`src/rtl/pc_sequencer_pkg.sv`:
```
// rtl/pc_sequencer_pkg.sv - CSCv2 sequencer shared constants and types
package pc_sequencer_pkg;

    // Sequencer state encoding
    localparam logic [2:0] ST_FETCH_OP  = 3'd0;
    localparam logic [2:0] ST_FETCH_ARG = 3'd1;
    localparam logic [2:0] ST_EXEC      = 3'd2;
    localparam logic [2:0] ST_BRANCH    = 3'd3;
    localparam logic [2:0] ST_HALT      = 3'd4;

    // Jump condition codes carried in opcode[2:0]
    localparam logic [2:0] COND_ALWAYS = 3'd0;
    localparam logic [2:0] COND_Z      = 3'd1;
    localparam logic [2:0] COND_NZ     = 3'd2;
    localparam logic [2:0] COND_N      = 3'd3;
    localparam logic [2:0] COND_NN     = 3'd4;
    localparam logic [2:0] COND_C      = 3'd5;
    localparam logic [2:0] COND_NC     = 3'd6;
    localparam logic [2:0] COND_NEVER  = 3'd7;

    // Opcode defaults
    localparam logic [3:0] JMP_CLASS_DEF = 4'hE;
    localparam logic [7:0] HALT_OP_DEF   = 8'hFF;

    // ALU flag bundle as presented on the flags port: {C,N,Z}
    typedef struct packed {
        logic c;
        logic n;
        logic z;
    } alu_flags_t;

endpackage

```
`src/rtl/cond_eval.sv`:
```
// rtl/cond_eval.sv - combinational jump condition resolver
module cond_eval
    import pc_sequencer_pkg::*;
(
    input  logic [2:0] flags,
    input  logic [2:0] cond,
    output logic       taken
);

    alu_flags_t f;
    assign f = alu_flags_t'(flags);

    // Map the 3-bit condition code onto the sampled ALU flags
    always_comb begin
        taken = 1'b0;
        case (cond)
            COND_ALWAYS: taken = 1'b1;
            COND_Z:      taken = f.z;
            COND_NZ:     taken = ~f.z;
            COND_N:      taken = f.n;
            COND_NN:     taken = ~f.n;
            COND_C:      taken = f.c;
            COND_NC:     taken = ~f.c;
            COND_NEVER:  taken = 1'b0;
            default:     taken = 1'b0;
        endcase
    end

endmodule

```
`src/rtl/pc_sequencer.sv`:
```
// rtl/pc_sequencer.sv - CSCv2 fetch/execute sequencer driving the program counter
module pc_sequencer
    import pc_sequencer_pkg::*;
#(
    parameter int                DATA_W    = 8,
    parameter logic [3:0]        JMP_CLASS = JMP_CLASS_DEF,
    parameter logic [DATA_W-1:0] HALT_OP   = DATA_W'(HALT_OP_DEF),
    parameter int                CNT_W     = 16
) (
    input  logic              clk,
    input  logic              reset_n,
    input  logic [DATA_W-1:0] mem_data,
    input  logic              mem_ready,
    input  logic [2:0]        flags,
    input  logic              exec_done,
    input  logic              run,
    output logic              mem_req,
    output logic              pc_incr,
    output logic              pc_load,
    output logic [DATA_W-1:0] pc_data,
    output logic [DATA_W-1:0] ir_op,
    output logic [DATA_W-1:0] ir_arg,
    output logic              exec_start,
    output logic              halted,
    output logic [CNT_W-1:0]  instr_count
);

    localparam logic [CNT_W-1:0] CNT_ONE = {{(CNT_W-1){1'b0}}, 1'b1};

    logic [2:0]        state_q,       state_d;
    logic              mem_req_q,     mem_req_d;
    logic              pc_incr_q,     pc_incr_d;
    logic              pc_load_q,     pc_load_d;
    logic              exec_start_q,  exec_start_d;
    logic              halted_q,      halted_d;
    logic [DATA_W-1:0] ir_op_q,       ir_op_d;
    logic [DATA_W-1:0] ir_arg_q,      ir_arg_d;
    logic [DATA_W-1:0] pc_data_q,     pc_data_d;
    logic [CNT_W-1:0]  instr_count_q, instr_count_d;

    logic accept;
    logic is_jump;
    logic taken;

    // An edge accepts a byte only while a request is already on the port
    assign accept  = mem_req_q & mem_ready;
    assign is_jump = (ir_op_q[7:4] == JMP_CLASS);

    cond_eval u_cond_eval (
        .flags (flags),
        .cond  (ir_op_q[2:0]),
        .taken (taken)
    );

    // Next-state and registered-output logic; every pulse lasts one cycle
    always_comb begin
        state_d       = state_q;
        mem_req_d     = 1'b0;
        pc_incr_d     = 1'b0;
        pc_load_d     = 1'b0;
        exec_start_d  = 1'b0;
        halted_d      = halted_q;
        ir_op_d       = ir_op_q;
        ir_arg_d      = ir_arg_q;
        pc_data_d     = pc_data_q;
        instr_count_d = instr_count_q;

        case (state_q)
            ST_FETCH_OP: begin
                // Entry cycle has mem_req low so the PC can settle
                if (!mem_req_q) begin
                    mem_req_d = 1'b1;
                end else if (accept) begin
                    ir_op_d   = mem_data;
                    pc_incr_d = 1'b1;
                    if (mem_data == HALT_OP) begin
                        state_d       = ST_HALT;
                        halted_d      = 1'b1;
                        instr_count_d = instr_count_q + CNT_ONE;
                    end else begin
                        state_d = ST_FETCH_ARG;
                    end
                end else begin
                    mem_req_d = 1'b1;
                end
            end

            ST_FETCH_ARG: begin
                if (!mem_req_q) begin
                    mem_req_d = 1'b1;
                end else if (accept) begin
                    ir_arg_d  = mem_data;
                    pc_data_d = mem_data;
                    if (is_jump && taken) begin
                        state_d   = ST_BRANCH;
                        pc_load_d = 1'b1;
                    end else if (is_jump) begin
                        state_d       = ST_FETCH_OP;
                        pc_incr_d     = 1'b1;
                        instr_count_d = instr_count_q + CNT_ONE;
                    end else begin
                        state_d      = ST_EXEC;
                        pc_incr_d    = 1'b1;
                        exec_start_d = 1'b1;
                    end
                end else begin
                    mem_req_d = 1'b1;
                end
            end

            ST_EXEC: begin
                // exec_done is ignored during the exec_start cycle itself
                if (!exec_start_q && exec_done) begin
                    state_d       = ST_FETCH_OP;
                    instr_count_d = instr_count_q + CNT_ONE;
                end
            end

            ST_BRANCH: begin
                state_d       = ST_FETCH_OP;
                instr_count_d = instr_count_q + CNT_ONE;
            end

            ST_HALT: begin
                if (run) begin
                    state_d  = ST_FETCH_OP;
                    halted_d = 1'b0;
                end
            end

            default: begin
                state_d  = ST_FETCH_OP;
                halted_d = 1'b0;
            end
        endcase
    end

    // State and output registers; reset abandons any in-flight transaction
    always_ff @(posedge clk or negedge reset_n) begin
        if (!reset_n) begin
            state_q       <= ST_FETCH_OP;
            mem_req_q     <= 1'b0;
            pc_incr_q     <= 1'b0;
            pc_load_q     <= 1'b0;
            exec_start_q  <= 1'b0;
            halted_q      <= 1'b0;
            ir_op_q       <= '0;
            ir_arg_q      <= '0;
            pc_data_q     <= '0;
            instr_count_q <= '0;
        end else begin
            state_q       <= state_d;
            mem_req_q     <= mem_req_d;
            pc_incr_q     <= pc_incr_d;
            pc_load_q     <= pc_load_d;
            exec_start_q  <= exec_start_d;
            halted_q      <= halted_d;
            ir_op_q       <= ir_op_d;
            ir_arg_q      <= ir_arg_d;
            pc_data_q     <= pc_data_d;
            instr_count_q <= instr_count_d;
        end
    end

    assign mem_req     = mem_req_q;
    assign pc_incr     = pc_incr_q;
    assign pc_load     = pc_load_q;
    assign pc_data     = pc_data_q;
    assign ir_op       = ir_op_q;
    assign ir_arg      = ir_arg_q;
    assign exec_start  = exec_start_q;
    assign halted      = halted_q;
    assign instr_count = instr_count_q;

endmodule

```
`config.mk`:
```
export PLATFORM = ihp-sg13g2
export DESIGN_NAME = pc_sequencer
export DESIGN_NICKNAME = d
export VERILOG_FILES = /design/src/rtl/pc_sequencer_pkg.sv /design/src/rtl/cond_eval.sv /design/src/rtl/pc_sequencer.sv
export SDC_FILE = /design/constraint.sdc
export NUM_CORES = 1
export LEC_CHECK = 0
export ABC_AREA = 0
export BUFFER_PORTS_ARGS = -buffer_cell sg13g2_buf_4
export CAP_MARGIN = 5
export CORE_ASPECT_RATIO = 0.6
export CORE_MARGIN = 25
export CORE_UTILIZATION = 45
export CTS_CLUSTER_DIAMETER = 100
export DETAILED_ROUTE_END_ITERATION = 8
export PLACE_DENSITY_LB_ADDON = 0.08
export SLEW_MARGIN = 20
export SYNTH_ARGS = -nofsm -noshare
export SYNTH_HDL_FRONTEND = slang
export SYNTH_SLANG_ARGS = --single-unit
export TNS_END_PERCENT = 5
```
`constraint.sdc`:
```
create_clock -name clk -period 1.3 [get_ports clk]
set_clock_uncertainty 0.15 [all_clocks]
set_input_delay 0.195 -clock clk [delete_from_list [all_inputs] [get_ports clk]]
set_output_delay 0.195 -clock clk [all_outputs]
set_load 0.05 [all_outputs]
```
`ihp-sg13g2_excerpts/config.mk`:
```
# Excerpt of ihp-sg13g2/config.mk
# The design's config.mk overrides what is set with ?=.
export DONT_USE_CELLS += \
sg13g2_lgcp_1 \
sg13g2_sighold \
sg13g2_slgcp_1 \
sg13g2_dfrbp_2
export IO_PLACER_V ?= Metal2
export IO_PLACER_H ?= Metal3
export MIN_ROUTING_LAYER    ?= Metal2
export MAX_ROUTING_LAYER    ?= Metal5
```
`ihp-sg13g2_excerpts/tech.lef`:
```
# Excerpt of ihp-sg13g2/lef/sg13g2_tech.lef
LAYER Metal1
  TYPE ROUTING ;
  DIRECTION HORIZONTAL ;
  PITCH 0.42 ;
  WIDTH 0.16 ;
END Metal1
LAYER Metal2
  TYPE ROUTING ;
  DIRECTION VERTICAL ;
  PITCH 0.48 ;
  WIDTH 0.20 ;
END Metal2
LAYER Metal3
  TYPE ROUTING ;
  DIRECTION HORIZONTAL ;
  PITCH 0.42 ;
  WIDTH 0.20 ;
END Metal3
LAYER Metal4
  TYPE ROUTING ;
  DIRECTION VERTICAL ;
  PITCH 0.48 ;
  WIDTH 0.20 ;
END Metal4
LAYER Metal5
  TYPE ROUTING ;
  DIRECTION HORIZONTAL ;
  PITCH 0.42 ;
  WIDTH 0.20 ;
END Metal5
# Excerpt of ihp-sg13g2/lef/sg13g2_stdcell.lef
SITE CoreSite
  CLASS CORE ;
  SIZE 0.48 BY 3.78 ;
END CoreSite
```
`ihp-sg13g2_excerpts/setRC.tcl`:
```
# Excerpt of ihp-sg13g2/setRC.tcl
# kohm/um and pF/um, for estimates until the routed wires are extracted.
set_layer_rc -layer Metal2 -resistance 2.53519E-03 -capacitance 1.69121E-04
set_layer_rc -layer Metal3 -resistance 1.54329E-03 -capacitance 1.82832E-04
set_layer_rc -layer Metal4 -resistance 6.31424E-04 -capacitance 1.66454E-04
set_layer_rc -layer Metal5 -resistance 6.84051E-04 -capacitance 8.57431E-05
set_wire_rc -signal -resistance 2.07259E-03 -capacitance 1.73072E-04
set_wire_rc -clock -resistance 2.48603E-03 -capacitance 1.44812E-04
```
`ihp-sg13g2_excerpts/cells.lib`:
```
/* Parts of the Liberty data used for synthesis and timing (excerpt, values as in the source).
   Cells: for some kinds of gate, the type with the most total area after synthesis (run 1). It also
   covers part of the worst setup path after synthesis (run 1). Delay tables are given for some arcs
   of that path. The other tables are samples, cut to their first index points. Everything else is
   left out. */
/* ihp-sg13g2/lib/sg13g2_stdcell_typ_1p20V_25C.lib */
library (sg13g2_stdcell_typ_1p20V_25C) {
  delay_model : table_lookup;
  capacitive_load_unit (1,pf);
  leakage_power_unit : "1pW";
  time_unit : "1ns";
  voltage_unit : "1V";
  nom_temperature : 25;
  nom_voltage : 1.2;
  operating_conditions (sg13g2_stdcell_typ_1p20V_25C) {
    process : 1;
    temperature : 25;
    voltage : 1.2;
  }
  power_lut_template (POWER_7x7ds1) {
    variable_1 : input_transition_time;
    variable_2 : total_output_net_capacitance;
  }
  lu_table_template (TIMING_DELAY_7x7ds1) {
    variable_1 : input_net_transition;
    variable_2 : total_output_net_capacitance;
  }
  power_lut_template (passive_POWER_7x1ds1) {
    variable_1 : input_transition_time;
  }
  cell (sg13g2_dfrbpq_1) {
    area : 48.9888;
    cell_leakage_power : 510.516;
    pin (Q) {
      direction : "output";
      function : "IQ";
      max_capacitance : 0.3;
      timing () {
        related_pin : "CLK";
        timing_sense : non_unate;
        timing_type : rising_edge;
        cell_rise (TIMING_DELAY_7x7ds1) {
          index_1 ("0.0186, 0.0966, 0.174, 0.3294, 0.6408, 1.263, 2.5074");
          index_2 ("0.001, 0.0234, 0.039, 0.0648, 0.108, 0.18, 0.3");
          values ( \
            "0.156312, 0.221556, 0.264872, 0.336742, 0.456284, 0.655461, 0.98727", \
            "0.193883, 0.259702, 0.303134, 0.374646, 0.494267, 0.693571, 1.02603", \
            "0.219552, 0.28525, 0.328671, 0.400172, 0.519756, 0.718981, 1.05283", \
            "0.258003, 0.323679, 0.367198, 0.438686, 0.558207, 0.75734, 1.0894", \
            "0.313349, 0.378983, 0.422406, 0.494019, 0.613563, 0.812697, 1.14462", \
            "0.389671, 0.455303, 0.498808, 0.570266, 0.689911, 0.889149, 1.22102", \
            "0.492522, 0.55849, 0.601935, 0.673454, 0.793027, 0.992345, 1.32417" \
          );
        }
      }
    }
    pin (CLK) {
      direction : "input";
      capacitance : 0.00276968;
      rise_capacitance : 0.00296935;
      fall_capacitance : 0.00253673;
      internal_power () {
        rise_power (passive_POWER_7x1ds1) {
          index_1 ("0.0186, 0.0966");
          values ( \
            "0.0110468, 0.0106605" \
          );
        }
      }
    }
    pin (D) {
      direction : "input";
      capacitance : 0.00141962;
      rise_capacitance : 0.00140953;
      fall_capacitance : 0.00142972;
    }
    pin (RESET_B) {
      direction : "input";
      capacitance : 0.00508666;
      rise_capacitance : 0.00509659;
      fall_capacitance : 0.00507838;
    }
    ff (IQ,IQN) {
      clear : "RESET_B'";
      clocked_on : "CLK";
      next_state : "D";
    }
  }
  cell (sg13g2_mux2_1) {
    area : 18.144;
    cell_leakage_power : 246.339;
    pin (X) {
      direction : "output";
      function : "(!S*A0)+(S*A1)";
      max_capacitance : 0.3;
      internal_power () {
        related_pin : "S";
        rise_power (POWER_7x7ds1) {
          index_1 ("0.0186, 0.0966");
          index_2 ("0.001, 0.0234");
          values ( \
            "0.00907677, 0.00945737", \
            "0.00898543, 0.00934673" \
          );
        }
      }
    }
    pin (A0) {
      direction : "input";
      capacitance : 0.00278055;
      rise_capacitance : 0.00282301;
      fall_capacitance : 0.00273808;
    }
    pin (A1) {
      direction : "input";
      capacitance : 0.00288461;
      rise_capacitance : 0.0029269;
      fall_capacitance : 0.00284232;
    }
    pin (S) {
      direction : "input";
      capacitance : 0.00505031;
      rise_capacitance : 0.00509659;
      fall_capacitance : 0.00500403;
    }
  }
  cell (sg13g2_nand3_1) {
    area : 9.072;
    pin (Y) {
      direction : "output";
      function : "!(A*B*C)";
      max_capacitance : 0.3;
      timing () {
        related_pin : "C";
        timing_sense : negative_unate;
        timing_type : combinational;
        cell_fall (TIMING_DELAY_7x7ds1) {
          index_1 ("0.0186, 0.0966, 0.174, 0.3294, 0.6408, 1.263, 2.5074");
          index_2 ("0.001, 0.0234, 0.039, 0.0648, 0.108, 0.18, 0.3");
          values ( \
            "0.0571511, 0.192513, 0.285443, 0.439264, 0.696317, 1.12471, 1.839", \
            "0.0828929, 0.223763, 0.317191, 0.471129, 0.728545, 1.15743, 1.87152", \
            "0.099889, 0.250183, 0.344842, 0.499122, 0.756678, 1.18554, 1.8998", \
            "0.123249, 0.295429, 0.395541, 0.55316, 0.811579, 1.24064, 1.95658", \
            "0.153729, 0.37037, 0.482429, 0.65214, 0.919915, 1.35218, 2.06685", \
            "0.191117, 0.4857, 0.621321, 0.817591, 1.11162, 1.56554, 2.29138", \
            "0.248953, 0.650458, 0.832689, 1.07665, 1.42319, 1.93123, 2.70611" \
          );
        }
      }
    }
    pin (A) {
      direction : "input";
      capacitance : 0.00287977;
      rise_capacitance : 0.00291574;
      fall_capacitance : 0.0028438;
    }
    pin (B) {
      direction : "input";
      capacitance : 0.00300949;
      rise_capacitance : 0.00311491;
      fall_capacitance : 0.00290407;
    }
    pin (C) {
      direction : "input";
      capacitance : 0.00297917;
      rise_capacitance : 0.00310025;
      fall_capacitance : 0.00285809;
    }
  }
  cell (sg13g2_nand4_1) {
    area : 10.8864;
    cell_leakage_power : 91.5718;
    pin (Y) {
      direction : "output";
      function : "!(A*B*C*D)";
      max_capacitance : 0.3;
    }
    pin (A) {
      direction : "input";
      capacitance : 0.00287103;
      rise_capacitance : 0.00290247;
      fall_capacitance : 0.00283958;
    }
    pin (B) {
      direction : "input";
      capacitance : 0.00301034;
      rise_capacitance : 0.00310698;
      fall_capacitance : 0.00291369;
    }
    pin (C) {
      direction : "input";
      capacitance : 0.00302907;
      rise_capacitance : 0.00313842;
      fall_capacitance : 0.00291972;
    }
    pin (D) {
      direction : "input";
      capacitance : 0.00299934;
      rise_capacitance : 0.00312127;
      fall_capacitance : 0.00287742;
    }
  }
  cell (sg13g2_nor3_2) {
    area : 16.3296;
    pin (Y) {
      direction : "output";
      function : "!(A+B+C)";
      max_capacitance : 0.6;
      timing () {
        related_pin : "C";
        timing_sense : negative_unate;
        timing_type : combinational;
        cell_rise (TIMING_DELAY_7x7ds1) {
          index_1 ("0.0186, 0.0966, 0.174, 0.3294, 0.6408, 1.263, 2.5074");
          index_2 ("0.001, 0.0468, 0.078, 0.1296, 0.216, 0.36, 0.6");
          values ( \
            "0.0462979, 0.253526, 0.390759, 0.617562, 0.997037, 1.62928, 2.68308", \
            "0.0695274, 0.282839, 0.420789, 0.648393, 1.02916, 1.66096, 2.71514", \
            "0.0837911, 0.313448, 0.451341, 0.678827, 1.05892, 1.69223, 2.74592", \
            "0.103388, 0.372808, 0.514885, 0.74282, 1.1224, 1.75539, 2.80949", \
            "0.131708, 0.469908, 0.631673, 0.872589, 1.25616, 1.88833, 2.94145", \
            "0.171893, 0.606864, 0.806901, 1.08925, 1.50625, 2.1514, 3.20189", \
            "0.229713, 0.794729, 1.05377, 1.40776, 1.91268, 2.63493, 3.73142" \
          );
        }
      }
    }
    pin (A) {
      direction : "input";
      capacitance : 0.00575969;
      rise_capacitance : 0.00569391;
      fall_capacitance : 0.00582547;
    }
    pin (B) {
      direction : "input";
      capacitance : 0.0057518;
      rise_capacitance : 0.00575015;
      fall_capacitance : 0.00575344;
    }
    pin (C) {
      direction : "input";
      capacitance : 0.00557185;
      rise_capacitance : 0.00574315;
      fall_capacitance : 0.00540054;
    }
  }
  cell (sg13g2_xnor2_1) {
    area : 14.5152;
    cell_leakage_power : 194.767;
    pin (Y) {
      direction : "output";
      function : "!(A^B)";
      max_capacitance : 0.3;
    }
    pin (A) {
      direction : "input";
      capacitance : 0.00562179;
      rise_capacitance : 0.00565498;
      fall_capacitance : 0.0055886;
    }
    pin (B) {
      direction : "input";
      capacitance : 0.00508831;
      rise_capacitance : 0.00510961;
      fall_capacitance : 0.00506701;
    }
  }
}
```
## Use of the excerpt's cells after synthesis (run 1)

Instances and area:

| cell | count | total area (µm²) |
|---|---|---|
| dfrbpq_1 | 40 | 1959.6 |
| mux2_1 | 17 | 308.4 |
| xnor2_1 | 15 | 217.7 |
| nand4_1 | 10 | 108.9 |
| nor3_2 | 3 | 49.0 |
| nand3_1 | 5 | 45.4 |
| other types (22) | 83 | 742.0 |
| all cells | 173 | 3430.9 |

## Worst setup path after synthesis (run 1), arc by arc

OpenSTA, ideal clock, no wires.

| launch | value |
|---|---|
| path kind | register -> register |
| launch clock arrival | 0.0000 ns |

Arc by arc:

| cell | timing arc | transitions | slew at the input (ns) | fanout | load capacitance (pF) | arc delay (ns) |
|---|---|---|---|---|---|---|
| dfrbpq_1 | CLK to Q | rise to rise | 0.0000 | 4 | 0.0645 | 0.3269 |
| nand2_2 | B to Y | rise to fall | 0.2679 | 3 | 0.0115 | 0.1157 |
| nor3_2 | C to Y | fall to rise | 0.0827 | 2 | 0.0060 | 0.0887 |
| nand3_1 | C to Y | rise to fall | 0.0836 | 2 | 0.0084 | 0.1249 |
| nor4_2 | D to Y | fall to rise | 0.1257 | 9 | 0.0282 | 0.2610 |
| nand4_1 | D to Y | rise to fall | 0.2978 | 1 | 0.0051 | 0.1832 |
| xnor2_1 | B to Y | fall to fall | 0.1296 | 1 | 0.0014 | 0.1146 |

| end of the path | value |
|---|---|
| data arrival time | 1.2151 ns |
| data required time | 1.0200 ns |
| path slack | -0.1952 ns |

==> impl_metrics.json, run 1 <==
{
  "globalRoutemetal4Util_pct": 0,
  "grt_max_degree": 9,
  "ir_worst_vdd_v": 0.0101,
  "fin_crit_sh_pct": 98.9,
  "vias_per_cell": 5.56,
  "use_metal3_pct": 9.63,
  "grt_pass1_wl_um": 11600,
  "cts_tree": "built",
  "vias": 1580,
  "grtUsageTotal_pct": 5.59,
  "synth_top_area_share_pct": 57.1,
  "whs_ps": 32.0,
  "wl_per_cell_um": 26.3,
  "clk_pin_slew_ps": 50,
  "leakagePower_nw": 185,
  "layout-drive-gt1-share_pct": 35.2,
  "clockRootBuffer": "buf_4",
  "placed_cell_area_um2": 4600,
  "hold_viol": 0,
  "worst_pin_slew_ps": 231,
  "gp_congestion": 0.517,
  "numCtsBuffers": 9,
  "syn_nets": 189,
  "finalMaxSlewViolations": 0,
  "detail_route.iter0.violations": 121,
  "antenna_found_initial": 0,
  "p_per_area_nw_per_um2": 1180,
  "top_usage_layer": "Metal2",
  "maxCapViolations": 0,
  "yosysSeqAreaShare_pct": 57.1,
  "cp_max_fo": 8,
  "pre_cts_ws_ps": -125,
  "grt_overflow": 0,
  "path_class": "reg -> reg",
  "firstDrtPassIters": 4,
  "place.port_buffers": 60,
  "ys.flop_type": "dfrbpq_1",
  "fillers": 341,
  "grt_pass1_vias": 1708,
  "avgSynthCellArea_um2": 19.8,
  "netlist_instances": 173,
  "final_area_um2": 4850,
  "die_h_um": 118,
  "totalWireLength_um": 7480,
  "crit_arrival_ps": 1250,
  "final_cells": 284,
  "hp-class": "in -> async",
  "clk_latency_ps": 230,
  "ys_top_cells_by_area": "dfrbpq_1, mux2_1, xnor2_1, nand4_1, buf_1",
  "max_slew_margin_pct": 90.8,
  "startpoint_type": "flip-flop",
  "antenna_cells": 0,
  "netlist_area_um2": 3430,
  "start_util_pct": 47.7,
  "multiInputGateArea_um2": 1370,
  "power_mw": 5.73,
  "clock.fmax_mhz": 778,
  "status": "complete, no violations",
  "coreArea_um2": 7190,
  "die_area_um2": 19100,
  "syn_to_final_growth_pct": 41.3,
  "grt.metal2_usage_pct": 13.1,
  "die_w_um": 163,
  "fanout_violations": 0,
  "synth.distinct_cells": 28,
  "num_rows": 17,
  "synth-seq-cells": 40,
  "setup_violations": 0,
  "clk_path_buf_depth": 2,
  "rsz0062_at_grt": "yes",
  "placedCellCount": 266,
  "clkSinkCount": 40,
  "place_hpwl_um": 6100,
  "worstPathRequired_ps": 1260,
  "yosysMostFrequentCell": "dfrbpq_1",
  "synth_area_leader_cell": "dfrbpq_1",
  "ys_warn_count": 1,
  "drcViolationCount": 0,
  "synthTopCellsByCount": "dfrbpq_1, mux2_1, xnor2_1, buf_1",
  "nets": 295,
  "timing.final.ws_setup_ps": 13.9,
  "seqCellArea_um2": 1980,
  "cp-end-kind": "flip-flop",
  "io_pins": 61,
  "ant_nets": 0,
  "cts.htree.levels": 3,
  "fin_crit_ps": 1290,
  "tapcell.inserted": 0,
  "reg2reg_setup_slack_ps": 10
}
==> timing repair <==
item / 4_1_cts / 5_1_grt
endpoints found under the hold margin: 0 / 2
pin swaps: 5 / 8
endpoints found under the setup margin: 9 / 16
gates resized for setup: 1 / 11
hold buffers: 0 / 1
setup buffers: 1 / 0
==> layout make-up <==
type / instances / share of cell area (%)
flip-flops and latches: 40 / 40.8
clock buffers: 16 / 3.74
inverters: 8 / 0.936
multi-input cells: 113 / 28.2
repair buffers: 107 / 26.3
==> critical path: stages (launching register included) <==
cell and delay (ps):
dfrbpq_2 200, nand2_2 60, nor3_2 80, nand3_1 140
nor4_2 130, buf_2 150, nand4_1 140, xnor2_1 120
==> registers in the layout, indices dropped and copies added, names as in the netlist <==
signal / cells
pc_incr: 1
halted: 1
ir_op: 8
state_q: 3
pc_load: 1
exec_start: 1
pc_data: 8
instr_count: 16
mem_req: 1
==> cells by family (layout without fill, tap and decap cells) <==
| family | Yosys count | after routing | share of synthesized area (%) |
|---|---|---|---|
| buffers and inverters | 20 | 131 | 3.86 |
| AND/OR/NAND/NOR | 69 | 69 | 19.9 |
| XOR/XNOR | 16 | 16 | 6.77 |
| AO/OA/AOI/OAI | 11 | 11 | 3.33 |
| multiplexers | 17 | 17 | 8.99 |
| flip-flops | 40 | 40 | 57.1 |
==> through the flow <==
| stage | TNS (ps) | utilization [%] |
|---|---|---|
| 2_1_floorplan | -1710 | - |
| 3_3_place_gp | -798 | 64.0 |
| 3_5_place_dp | -1030 | 64.0 |
| 4_1_cts | 0 | 66.8 |
| 5_1_grt | -611 | 67.5 |
| 6_report | 0 | 67.5 |
==> power by group <==
| part | switching, mW | internal, mW | total (mW) |
|---|---|---|---|
| sequential | 0.233 | 2.29 | 2.52 |
| combinational | 1.51 | 1.10 | 2.61 |
| clock | 0.288 | 0.314 | 0.602 |
| total | 2.03 | 3.70 | 5.73 |
==> layout by cell type (no fill, tap or decap), types with 2 or more instances in the layout <==
cell and count:
a21oi_1 3, a22oi_1 3, and2_1 7, and2_2 2, and3_1 2, and4_1 3, buf_1 45, buf_2 4
buf_4 71, buf_8 2, dfrbpq_1 30, dfrbpq_2 10, inv_1 7, mux2_1 17, nand2_1 4, nand2b_1 5
nand3_1 5, nand4_1 10, nor2_1 10, nor2b_1 7, nor3_1 2, nor3_2 6, o21ai_1 3, xnor2_1 15
==> metal layers <==
| layer | part of all wire [%] | vias up | wire (um) |
|---|---|---|---|
| Metal5 | 0 | - | 0 |
| Metal4 | 0.58 | 0 | 43 |
| Metal3 | 48 | 12 | 3590 |
| Metal2 | 51 | 728 | 3840 |
| Metal1 | - | 840 | - |
==> worst paths after layout <==
check                                 from               to  cells after the start
max reg2reg                 instr_count[0]   instr_count[9]                      7
min reg2reg                instr_count[15]  instr_count[15]                      1
min                                reset_n         ir_op[7]                      1
min in group clk                       run           halted                      4
max in group asynchronous          reset_n   instr_count[4]                      3
max                         instr_count[0]   instr_count[9]                      7
Power figures use the tool's default switching activity.
==> run 2: changes to the inputs <==
- PLACE_DENSITY: default -> 0.75
- PLACE_DENSITY_LB_ADDON: 0.08 -> default
- SETUP_SLACK_MARGIN: default -> 0.5
==> impl_metrics.json, run 2 (same netlist as run 1, synthesis figures left out) <==
{
  "cts_tree": "built",
  "reg2reg_depth": 12,
  "fillers": 297,
  "numCtsBuffers": 9,
  "firstDrtPassIters": 4,
  "die_area_um2": 19100,
  "fanout_violations": 0,
  "p_int_mw": 4.29,
  "crit_arrival_ps": 1330,
  "final_cell_mix": "buf_1, buf_8, buf_4",
  "final_area_um2": 5450,
  "leakagePower_nw": 166,
  "die_w_um": 163,
  "placedCellCount": 268,
  "antenna_cells": 0,
  "r2r_start": "instr_count[0]",
  "sw_frac_of_total_pct": 34.1,
  "final_cells": 302,
  "clock.fmax_mhz": 726,
  "hold_viol": 0,
  "placed_cell_area_um2": 4630,
  "maxCapViolations": 0,
  "wl_per_cell_um": 27.1,
  "clk_path_buf_depth": 2,
  "syn_to_final_growth_pct": 58.7,
  "clkPwrFrac_pct": 9.2,
  "finalMaxSlewViolations": 0,
  "num_rows": 17,
  "clkSinkCount": 40,
  "path_class": "reg -> reg",
  "totalWireLength_um": 8200,
  "vias_per_cell": 5.45,
  "detail_route.iter0.violations": 95,
  "gp_congestion": 0.488,
  "worst_pin_slew_ps": 228,
  "start_util_pct": 47.7,
  "final_common_cell": "buf_1",
  "grt_max_degree": 9,
  "whs_path_depth": 4,
  "seq_power_share_pct": 40.7,
  "ir_worst_vdd_v": 0.0144,
  "cp_max_fo": 2,
  "cts.htree.levels": 3,
  "coreArea_um2": 7190,
  "grt_pass1_vias": 1764,
  "status": "finished with violations",
  "tapcell.inserted": 0,
  "hp-class": "in -> reg",
  "p_per_area_nw_per_um2": 1200,
  "power_mw": 6.51,
  "reg2reg_setup_slack_ps": -80,
  "clk_latency_ps": 220,
  "clockRootBuffer": "buf_4",
  "grtUsageTotal_pct": 5.71,
  "antenna_found_initial": 0,
  "pre_cts_ws_ps": -125,
  "clk_pin_slew_ps": 50,
  "drcViolationCount": 0,
  "setup_violations": 11,
  "vias": 1647,
  "r2r-end": "instr_count[6]",
  "grt_pass1_wl_um": 12100,
  "holdCritStartpoint": "run",
  "p_sw_mw": 2.22,
  "wl_metal2_um": 4800,
  "min_to": "halted",
  "die_h_um": 118,
  "worstPathRequired_ps": 1250,
  "timing.final.ws_setup_ps": -77.4,
  "cp-end-kind": "flip-flop",
  "grt_overflow": 0,
  "wl_metal3_um": 3310,
  "place_hpwl_um": 6130,
  "largest_register_ffs": 16,
  "max_slew_margin_pct": 90.9,
  "layout-drive-gt1-share_pct": 45.4,
  "nets": 313,
  "failed_checks": "negative setup slack",
  "io_pins": 61,
  "pwr-share-comb_pct": 50.1,
  "fin_crit_ps": 1380,
  "rsz0062_at_grt": "yes",
  "place.port_buffers": 60,
  "wl_metal4_um": 88,
  "startpoint_type": "flip-flop",
  "ant_nets": 0,
  "fin_crit_sh_pct": 106
}
[run 2: cell count changes in the layout (fill, tap and decap cells not counted), sizes merged]
cell,change
buf,+18
[run 2: per-layer routing]
metal	track usage, %	vias to the layer above	share of wire, %
Metal1	-	876	-
Metal2	14.7	755	59
Metal3	8.83	16	40
Metal4	0	0	1.1
Metal5	0	-	0
[run 2: per-stage QoR]
step,hold WS (ps),util [%],setup TNS (ps)
floorplan,141,-,-1670
global placement,132,64.4,-592
detailed placement,136,64.4,-838
CTS,8.97,69.6,-153
global route,50.8,75.8,-1620
finish,48.2,75.8,-317
[run 2: power groups by stage]
stage / Combinational (mW) / Clock [mW] / Sequential [mW]
after CTS: 2.73 / 0.618 / 2.53
after global routing: 3.44 / 0.674 / 2.70
final: 3.26 / 0.600 / 2.65
after floorplan: 0.924 / 0 / 3.13
after detailed placement: 2.63 / 0 / 2.54
after global placement: 2.61 / 0 / 2.52
[run 2: final cells by class]
class	count	area, um^2	share of cell area, %
repair buffers	125	1800	33.0
clock buffers	16	181	3.33
multi-input cells	113	1410	25.9
flip-flops and latches	40	2010	36.9
inverters	8	49.0	0.900
[run 2: timing repair]
item	CTS	global route
setup buffers	15	2
endpoints found under the hold margin	0	3
gates resized for setup	20	67
cloned	0	0
hold buffers	0	1
pin swaps	29	18
setup endpoints to repair	85	85
[run 2: worst max-delay path: stages, from the launching register on]
cell,delay [ps]
dfrbpq_2,190
nand2_2,60
nor3_2,100
nand3_1,150
buf_1,100
buf_1,70
buf_1,60
buf_1,60
buf_1,60
buf_1,60
buf_2,70
nor2_2,50
xnor2_1,80
[run 2: worst max path at each step]
| stage | start | depth (start not counted) | slack, ps | to |
|---|---|---|---|---|
| after floorplan | instr_count[1] | 6 | -130 | instr_count[8] |
| after global placement | mem_data[7] | 7 | -70 | instr_count[12] |
| after detailed placement | mem_data[7] | 7 | -130 | instr_count[15] |
| after CTS | instr_count[0] | 12 | -60 | instr_count[6] |
| after global routing | instr_count[1] | 12 | -190 | instr_count[6] |
| final | instr_count[0] | 12 | -80 | instr_count[6] |
==> run 3: changes to the inputs <==
- REMOVE_ABC_BUFFERS: default -> 1
==> impl_metrics.json, run 3 (same netlist as run 1, synthesis figures left out) <==
{
  "die_area_um2": 19100,
  "largest_register_ffs": 16,
  "die_h_um": 118,
  "start_util_pct": 47.7,
  "fin_setup_tns_ps": -150,
  "clock.fmax_mhz": 753,
  "top_layer": "Metal4",
  "grt_overflow": 0,
  "rsz0062_at_grt": "yes",
  "clk_path_buf_depth": 2,
  "leakagePower_nw": 171,
  "clkSinkCount": 40,
  "wl_metal3_um": 3550,
  "max_slew_margin_pct": 92.1,
  "clockRootBuffer": "buf_4",
  "wl_per_cell_um": 30.0,
  "critical_path.cell_chain": "nor2b_1, a22oi_1, nand4_1, buf_2, and2_2, buf_8, nand4_1, xnor2_1",
  "p_per_area_nw_per_um2": 1220,
  "fanout_violations": 0,
  "place_hpwl_um": 6530,
  "final_common_cell": "buf_8",
  "grtUsageTotal_pct": 6.39,
  "drcViolationCount": 0,
  "firstDrtPassIters": 4,
  "antenna_found_initial": 0,
  "tapcell.inserted": 0,
  "ir_worst_vdd_v": 0.0304,
  "place.port_buffers": 60,
  "clk_pin_slew_ps": 40,
  "fin_crit_ps": 1330,
  "clk_latency_ps": 230,
  "gp_congestion": 0.526,
  "slowest_stage": "dfrbpq_2",
  "io_pins": 61,
  "ant_nets": 0,
  "grt_pass1_wl_um": 13100,
  "path_class": "reg -> reg",
  "hp-class": "in -> async",
  "status": "finished with violations",
  "num_rows": 17,
  "crit_arrival_ps": 1300,
  "fin_crit_sh_pct": 102,
  "coreArea_um2": 7190,
  "cp_max_fo": 8,
  "hold_viol": 0,
  "cts.htree.levels": 3,
  "vias_per_cell": 5.73,
  "nets": 311,
  "failed_checks": "negative setup slack",
  "finalMaxSlewViolations": 0,
  "numCtsBuffers": 9,
  "grt_pass1_vias": 1795,
  "post-route-util_pct": 75.5,
  "layout-drive-gt1-share_pct": 46.4,
  "grt_max_degree": 9,
  "antenna_cells": 0,
  "vias": 1679,
  "detail_route.iter0.violations": 109,
  "timing.final.ws_setup_ps": -28.6,
  "worst_pin_slew_ps": 198,
  "worstPathRequired_ps": 1270,
  "cp-end-kind": "flip-flop",
  "setup_violations": 9,
  "cts_tree": "built",
  "totalWireLength_um": 8790,
  "syn_to_final_growth_pct": 58.2,
  "maxCapViolations": 0,
  "die_w_um": 163,
  "worst_path_most_repeated_cell": "nand4_1",
  "final_cell_mix": "buf_8, buf_1, buf_4",
  "startpoint_type": "flip-flop",
  "wl_metal2_um": 5100,
  "wl_metal4_um": 136,
  "slowest_delay_ps": 230
}
==> run 3: repair_timing <==
action	in CTS	in global routing
hold buffers	0	0
pin swaps	14	16
setup endpoints to repair	85	85
setup buffers	7	3
resized for setup	80	14
==> run 3: cell type report <==
type	count	area, um^2
flip-flops and latches	40	2000
repair buffers	123	1850
multi-input cells	113	1390
fillers	284	1760
inverters	8	54.4
clock buffers	9	131
==> run 3: final timing paths <==
check	start	to	slack, ps	depth (start not counted)
min in group clk	run	halted	50	4
max reg2reg	ir_op[0]	instr_count[13]	-30	8
min reg2reg	instr_count[11]	instr_count[11]	150	1
max	ir_op[0]	instr_count[13]	-30	8
min	reset_n	pc_data[7]	30	1
max in group asynchronous	reset_n	instr_count[7]	600	3
==> run 3: worst max-delay path, delay by kind of cell (launching register included) <==
kind                      cells  cell delay [ps]
and+or+nand+nor               4              440
DFF                           1              230
AOI/OAI and AO/OA             1              100
buffers and inverters         2              190
xor gates and xnor gates      1              110
==> run 3: power breakdown <==
group          internal (mW)  switching (mW)
sequential              2.33           0.312
clock                  0.253           0.269
combinational           1.76            1.71
==> run 3: layer usage <==
metal | global-route usage (%) | vias up
Metal4 | 0.236 | 0
Metal1 | - | 865
Metal5 | 0 | -
Metal2 | 16.8 | 794
Metal3 | 9.36 | 20
==> run 3: stage by stage <==
step	hold slack (ps)	power, mW	setup WS, ps	instance area (um^2)	std cells
6_report	31.4	6.63	-28.6	5430	293
5_1_grt	12.5	6.90	-128	5430	293
4_1_cts	29.3	6.51	-49.3	5350	290
3_5_place_dp	136	5.20	-123	4660	274
3_3_place_gp	129	5.14	-71.8	4660	274
2_1_floorplan	141	3.97	-195	3340	161
